### src/rtl/tape_dev_if.sv
// Host stream and I/O unit handshake bundle for the tape device.
// The device side uses the slave modport.
interface tape_dev_if;
    logic       rx_valid;
    logic       rx_ready;
    logic [4:0] rx_data;
    logic       tx_valid;
    logic       tx_ready;
    logic [4:0] tx_data;
    logic       input_rdy_to_io;
    logic       input_ack_from_io;
    logic [4:0] input_data_to_io;
    logic       output_rdy_from_io;
    logic       output_ack_to_io;
    logic [4:0] output_data_from_io;

    modport master (
        output rx_valid,
        output rx_data,
        output tx_ready,
        output input_ack_from_io,
        output output_rdy_from_io,
        output output_data_from_io,
        input  rx_ready,
        input  tx_valid,
        input  tx_data,
        input  input_rdy_to_io,
        input  input_data_to_io,
        input  output_ack_to_io
    );

    modport slave (
        input  rx_valid,
        input  rx_data,
        input  tx_ready,
        input  input_ack_from_io,
        input  output_rdy_from_io,
        input  output_data_from_io,
        output rx_ready,
        output tx_valid,
        output tx_data,
        output input_rdy_to_io,
        output input_data_to_io,
        output output_ack_to_io
    );
endinterface

### src/rtl/tape_dev.sv
// Tape device model: FIFO-buffered reader and punch halves between the
// host stream and the I/O unit's 4-phase handshakes.
module tape_dev #(
    parameter int DEPTH = 16,
    parameter int AW    = 4
) (
    input  logic        clk,
    input  logic        resetn,
    tape_dev_if.slave   bus,
    input  logic        reader_enable_from_pnl,
    input  logic        flush_from_pnl,
    output logic [15:0] read_count,
    output logic [15:0] punch_count
);

    typedef enum logic [1:0] {
        R_IDLE,
        R_RDY,
        R_WAIT
    } r_state_t;

    typedef enum logic {
        P_IDLE,
        P_ACK
    } p_state_t;

    logic [4:0]  r_mem [DEPTH];
    logic [AW:0] r_wp;
    logic [AW:0] r_rp;
    logic        r_full;
    logic        r_empty;
    logic        r_push;
    logic        r_pop;
    logic        r_done;
    r_state_t    r_state;
    r_state_t    r_next;
    logic [4:0]  hold;

    logic [4:0]  p_mem [DEPTH];
    logic [AW:0] p_wp;
    logic [AW:0] p_rp;
    logic        p_full;
    logic        p_empty;
    logic        p_push;
    logic        p_pop;
    p_state_t    p_state;
    p_state_t    p_next;
    logic [15:0] punch_cnt;

    assign r_full  = (r_wp[AW] != r_rp[AW]) &&
                     (r_wp[AW-1:0] == r_rp[AW-1:0]);
    assign r_empty = (r_wp == r_rp);

    assign p_full  = (p_wp[AW] != p_rp[AW]) &&
                     (p_wp[AW-1:0] == p_rp[AW-1:0]);
    assign p_empty = (p_wp == p_rp);

    // Flush wins over any push or pop in the same cycle.
    assign r_push = bus.rx_valid && !r_full && !flush_from_pnl;
    assign r_pop  = (r_state == R_IDLE) && !r_empty &&
                    reader_enable_from_pnl &&
                    !bus.input_ack_from_io && !flush_from_pnl;

    assign p_push = (p_state == P_IDLE) && bus.output_rdy_from_io &&
                    !p_full && !flush_from_pnl;
    assign p_pop  = !p_empty && bus.tx_ready && !flush_from_pnl;

    assign bus.rx_ready         = !r_full;
    assign bus.tx_valid         = !p_empty;
    assign bus.tx_data          = p_mem[p_rp[AW-1:0]];
    assign bus.input_data_to_io = hold;
    assign punch_count          = punch_cnt;

    always_ff @(posedge clk) begin
        if (!resetn) begin
            r_wp <= '0;
            r_rp <= '0;
        end else if (flush_from_pnl) begin
            r_wp <= '0;
            r_rp <= '0;
        end else begin
            if (r_push) r_wp <= r_wp + 1'b1;
            if (r_pop)  r_rp <= r_rp + 1'b1;
        end
    end

    always_ff @(posedge clk) begin
        if (r_push) r_mem[r_wp[AW-1:0]] <= bus.rx_data;
    end

    always_ff @(posedge clk) begin
        if (!resetn) r_state <= R_IDLE;
        else         r_state <= r_next;
    end

    always_comb begin
        r_next = r_state;
        unique case (r_state)
            R_IDLE:  if (r_pop) r_next = R_RDY;
            R_RDY:   if (bus.input_ack_from_io) r_next = R_WAIT;
            R_WAIT:  if (!bus.input_ack_from_io) r_next = R_IDLE;
            default: r_next = R_IDLE;
        endcase
    end

    always_comb begin
        bus.input_rdy_to_io = (r_state == R_RDY);
        r_done = (r_state == R_WAIT) && !bus.input_ack_from_io;
    end

    always_ff @(posedge clk) begin
        if (!resetn) begin
            hold       <= '0;
            read_count <= '0;
        end else begin
            if (r_pop)  hold <= r_mem[r_rp[AW-1:0]];
            if (r_done) read_count <= read_count + 16'd1;
        end
    end

    always_ff @(posedge clk) begin
        if (!resetn) begin
            p_wp <= '0;
            p_rp <= '0;
        end else if (flush_from_pnl) begin
            p_wp <= '0;
            p_rp <= '0;
        end else begin
            if (p_push) p_wp <= p_wp + 1'b1;
            if (p_pop)  p_rp <= p_rp + 1'b1;
        end
    end

    always_ff @(posedge clk) begin
        if (p_push) p_mem[p_wp[AW-1:0]] <= bus.output_data_from_io;
    end

    always_ff @(posedge clk) begin
        if (!resetn) p_state <= P_IDLE;
        else         p_state <= p_next;
    end

    // A full FIFO keeps the punch in P_IDLE, withholding ack.
    always_comb begin
        p_next = p_state;
        unique case (p_state)
            P_IDLE:  if (p_push) p_next = P_ACK;
            P_ACK:   if (!bus.output_rdy_from_io) p_next = P_IDLE;
            default: p_next = P_IDLE;
        endcase
    end

    always_comb begin
        bus.output_ack_to_io = (p_state == P_ACK);
    end

    always_ff @(posedge clk) begin
        if (!resetn)     punch_cnt <= '0;
        else if (p_push) punch_cnt <= punch_cnt + 16'd1;
    end

endmodule

### src/flat_wrapper.sv
// flat-port wrapper written by rule: the top's interface ports become plain ports
module tape_dev_flat 
#(
    parameter int DEPTH = 16,
    parameter int AW    = 4
)
  (clk, resetn, reader_enable_from_pnl, flush_from_pnl, read_count, punch_count, bus_rx_valid, bus_rx_data, bus_tx_ready, bus_input_ack_from_io, bus_output_rdy_from_io, bus_output_data_from_io, bus_rx_ready, bus_tx_valid, bus_tx_data, bus_input_rdy_to_io, bus_input_data_to_io, bus_output_ack_to_io);
  tape_dev_if bus_i ();
  input  logic clk;
  input  logic resetn;
  input  logic reader_enable_from_pnl;
  input  logic flush_from_pnl;
  output logic [15:0] read_count;
  output logic [15:0] punch_count;
  input wire logic [$bits(bus_i.rx_valid)-1:0] bus_rx_valid;
  input wire logic [$bits(bus_i.rx_data)-1:0] bus_rx_data;
  input wire logic [$bits(bus_i.tx_ready)-1:0] bus_tx_ready;
  input wire logic [$bits(bus_i.input_ack_from_io)-1:0] bus_input_ack_from_io;
  input wire logic [$bits(bus_i.output_rdy_from_io)-1:0] bus_output_rdy_from_io;
  input wire logic [$bits(bus_i.output_data_from_io)-1:0] bus_output_data_from_io;
  output wire logic [$bits(bus_i.rx_ready)-1:0] bus_rx_ready;
  output wire logic [$bits(bus_i.tx_valid)-1:0] bus_tx_valid;
  output wire logic [$bits(bus_i.tx_data)-1:0] bus_tx_data;
  output wire logic [$bits(bus_i.input_rdy_to_io)-1:0] bus_input_rdy_to_io;
  output wire logic [$bits(bus_i.input_data_to_io)-1:0] bus_input_data_to_io;
  output wire logic [$bits(bus_i.output_ack_to_io)-1:0] bus_output_ack_to_io;
  assign bus_i.rx_valid = bus_rx_valid;
  assign bus_i.rx_data = bus_rx_data;
  assign bus_i.tx_ready = bus_tx_ready;
  assign bus_i.input_ack_from_io = bus_input_ack_from_io;
  assign bus_i.output_rdy_from_io = bus_output_rdy_from_io;
  assign bus_i.output_data_from_io = bus_output_data_from_io;
  assign bus_rx_ready = bus_i.rx_ready;
  assign bus_tx_valid = bus_i.tx_valid;
  assign bus_tx_data = bus_i.tx_data;
  assign bus_input_rdy_to_io = bus_i.input_rdy_to_io;
  assign bus_input_data_to_io = bus_i.input_data_to_io;
  assign bus_output_ack_to_io = bus_i.output_ack_to_io;
  tape_dev #(.DEPTH(DEPTH), .AW(AW)) u_core (.clk(clk), .resetn(resetn), .bus(bus_i), .reader_enable_from_pnl(reader_enable_from_pnl), .flush_from_pnl(flush_from_pnl), .read_count(read_count), .punch_count(punch_count));
endmodule
### config.mk
export PLATFORM = ihp-sg13g2
export DESIGN_NAME = tape_dev_flat
export DESIGN_NICKNAME = d
export VERILOG_FILES = /design/src/rtl/tape_dev_if.sv /design/src/rtl/tape_dev.sv /design/src/flat_wrapper.sv
export SDC_FILE = /design/constraint.sdc
export NUM_CORES = 1
export LEC_CHECK = 0
export ABC_AREA = 1
export ABC_CLOCK_PERIOD_IN_PS = 2210
export BUFFER_PORTS_ARGS = -buffer_cell sg13g2_buf_1
export CAP_MARGIN = 40
export CORE_MARGIN = 20
export CORE_UTILIZATION = 45
export CTS_CLUSTER_SIZE = 5
export DETAILED_ROUTE_END_ITERATION = 10
export MAX_ROUTING_LAYER = Metal4
export PLACE_DENSITY_LB_ADDON = 0.1
export SKIP_LAST_GASP = 1
export SLEW_MARGIN = 20
export SYNTH_ARGS = -nofsm -noshare
export SYNTH_HDL_FRONTEND = slang
export SYNTH_SLANG_ARGS = --single-unit
### constraint.sdc
create_clock -name clk -period 2.21 [get_ports clk]
set_clock_uncertainty 0.05 [all_clocks]
set_input_delay 0.221 -clock clk [delete_from_list [all_inputs] [get_ports clk]]
set_output_delay 0.221 -clock clk [all_outputs]
set_load 0.03 [all_outputs]
==> impl_metrics.json <==
{
  "r2r_slack_ns": 0.41,
  "r2r_end": "u_core.p_mem[14][2]",
  "final_nets": 1617,
  "grt_max_degree": 9,
  "setup_viol": 0,
  "reg2reg_depth": 10,
  "yosysWarnings": 1,
  "gp_congestion": 0.585,
  "vias": 8725,
  "fin_crit_sh_pct": 87.6,
  "ctsResizeCount": 0,
  "clock-sinks": 224,
  "grt_pass1_wl_mm": 57.6,
  "max-slew-margin-rel_pct": 85.3,
  "p_seq_share_pct": 52.3,
  "path_class": "register to output pin",
  "final_hold_viol_count": 0,
  "clockPowerShare_pct": 45.2,
  "route.detailed.drc": 0,
  "area_growth_pct": 23.7,
  "peakVddDrop_v": 0.00467,
  "path_delay_family": "buffers and inverters",
  "rsz0062_at_grt": "false",
  "cts_buffer_depth": 3,
  "holdPathEnd": "u_core.r_mem[2][0]",
  "syn_avg_cell_area_sq_um": 15.6,
  "wl_per_cell_um": 22.6,
  "yosys.area.top_type": "dfrbpq_1",
  "yosysTopAreaCellShare_pct": 56.9,
  "crit_arrival_ns": 1.66,
  "dieArea_sq_um": 61100,
  "clock_latency_ns": 0.31,
  "synth_mux_area_share_pct": 0,
  "p_int_w": 0.00910,
  "synth_xor_area_share_pct": 0.978,
  "cts_tree": "done",
  "slowest_delay_ns": 0.24,
  "numCtsBuffers": 54,
  "cts.clk_slew.worst_paths_ns": 0.02,
  "path_cells": "buf_1 -> buf_1 -> buf_1 -> nand2_1 -> nand3_1 -> nand3_1 -> and2_1 -> a22oi_1 -> buf_1",
  "core.rowCount": 54,
  "crit_path_top_delay_cell": "dfrbpq_1",
  "ys_types": 27,
  "p_leak_nw": 1260,
  "syn_inst": 1238,
  "utilization_pct": 56.5,
  "portBuffers": 63,
  "yosys-top-cells-area": "dfrbpq_1 (57%), nand2_1 (9.7%), o21ai_1 (8.9%)",
  "worst-path-buf-inv": 4,
  "fanout_violations": 0,
  "dp_hpwl_mm": 27.4,
  "vias_per_cell": 5.45,
  "final_antenna_net_count": 0,
  "drtIter0Drc": 392,
  "tns_ns": 0,
  "p_sw_w": 0.00164,
  "cp.required_ns": 1.94,
  "hold_class": "input pin to register",
  "pin_count": 64,
  "start_util_pct": 45.7,
  "drive_gt1_share_pct": 4.62,
  "ctsHoldBuffers": 0,
  "postCtsSetupRepairBufs": 0,
  "worstHoldStart": "bus_rx_data[0]",
  "firstDrtPassIters": 4,
  "die_h_um": 247,
  "critPathMaxFanout": 8,
  "ys_seq_area_share_pct": 56.9,
  "grt_pass1_vias": 8914,
  "coreArea_sq_um": 42200,
  "track_usage_pct": 11.0,
  "synth_compound_gate_area_share_pct": 12.3,
  "root_buffer": "buf_8",
  "synth_comb_area_leader": "simple AND/OR/NAND/NOR gates",
  "p_comb_share_pct": 2.5,
  "worst_setup_path_start_kind": "register",
  "antennaDiodeCount": 0,
  "ff_latch_area_sq_um": 11000,
  "critPathMostFrequentCell": "buf_1",
  "syn-cell-area_sq_um": 19300,
  "num_tap_cells": 0,
  "die_w_um": 247,
  "finalCriticalPeriod_ns": 1.94,
  "worst_pin_slew_ns": 0.369,
  "synthSimpleGateAreaFrac_pct": 23.9,
  "swShare_pct": 15.2,
  "overflow": 0,
  "outcome": "complete, no violations",
  "ys_ff_latch": 224,
  "regToRegStartpoint": "u_core.p_wp[2]",
  "cap_violations": 0,
  "cp-end-kind": "output pin",
  "power_density_nw_per_um2": 450,
  "multiInputGateArea_sq_um": 7180,
  "worstHoldPathCells": 3,
  "fmax_mhz": 517,
  "routed_wl_mm": 36.2,
  "slew_violations": 0,
  "antenna_found_initial": 0,
  "nFillCells": 2359,
  "ctsHtreeMaxLevel": 3
}
-- cells by family (layout without fill, tap and decap cells) --
family	after synthesis	in the layout
xor+xnor	13	13
buf+inv	171	311
simple gates	568	568
compound gates	261	261
other cells	1	224
flops	224	224
-- layer usage --
| metal | global-route usage [%] | vias up | wire length, um |
|---|---|---|---|
| Metal1 | - | 4742 | - |
| Metal2 | 20.3 | 3863 | 20300 |
| Metal3 | 12.1 | 120 | 15000 |
| Metal4 | 0.150 | 0 | 851 |
| Metal5 | - | - | 0 |
-- cells in the mapped netlist, drive strengths merged --
library cell / count
inv: 90
nor2: 76
a21oi: 65
tiehi: 1
and2: 11
dfrbpq: 224
a22oi: 6
nand2b: 50
xnor2: 10
nand2: 259
nor3: 55
nor2b: 16
nand3: 91
buf: 81
nor4: 3
nand4: 7
o21ai: 190
xor2: 3
-- worst max path at each step --
stage                                    start                    end  slack [ns]  cells past startpoint
after floorplan           u_core.read_count[0]  u_core.read_count[15]        0.71                      9
after global placement          flush_from_pnl    u_core.p_mem[15][4]        0.42                     10
after detailed placement        flush_from_pnl    u_core.p_mem[14][2]        0.40                      8
after CTS                             register         bus_tx_data[0]        0.24                      9
after global routing                  register         bus_tx_data[0]        0.11                      9
final                                 register         bus_tx_data[2]        0.27                      9
-- worst min-delay path, cell delays in order --
cell	delay, ns
buf_1	0.05
inv_1	0.04
o21ai_1	0.06
-- area by class of cell --
type                            count  area share [%]
Tie cell                          224            6.81
Clock inverter                      1          0.0228
Multi-Input combinational cell    842            30.1
Timing Repair Buffer              163            5.00
Inverter                           90            2.08
Sequential cell                   224            46.0
Clock buffer                       57            10.0
-- cells in the final DEF, fill, tap and decap left out, drive strengths merged --
cell type	count
xor2	3
a21oi	65
nand2b	50
nand4	7
nor3	55
nor2b	16
nand3	91
nor4	3
o21ai	190
dfrbpq	224
nand2	259
tiehi	224
a22oi	6
and2	11
xnor2	10
buf	220
nor2	76
inv	91
-- flip-flops by register name (all words and copies together) (netlist names), 5 cells and up, named ones only --
| signal | flops |
|---|---|
| u_core.r_wp | 5 |
| u_core.r_rp | 5 |
| u_core.read_count | 16 |
| u_core.p_mem | 80 |
| u_core.p_wp | 5 |
| u_core.p_rp | 5 |
| u_core.r_mem | 80 |
| u_core.bus.input_data_to_io | 5 |
| u_core.punch_count | 16 |
-- power by group through the flow --
| stage | registers [W] | clock network (W) | logic, W |
|---|---|---|---|
| 6_report | 0.00562 | 0.00485 | 0.000270 |
| 2_1_floorplan | 0.00566 | 0 | 0.000187 |
| 5_1_grt | 0.00563 | 0.00506 | 0.000310 |
| 4_1_cts | 0.00562 | 0.00489 | 0.000268 |
| 3_3_place_gp | 0.00566 | 0 | 0.000264 |
| 3_5_place_dp | 0.00566 | 0 | 0.000267 |
-- stage by stage --
stage               area, sq um  std cells  setup WS (ns)  hold slack, ns  total power (W)
floorplan                 20900       1461          0.707           0.216          0.00584
global placement          21500       1543          0.423           0.225          0.00593
detailed placement        21500       1543          0.399           0.230          0.00593
CTS                       23900       1601          0.242          0.0169           0.0108
global route              23900       1601          0.110         0.00303           0.0110
finish                    23900       1601          0.274          0.0396           0.0107
Power figures use the tool's default switching activity.
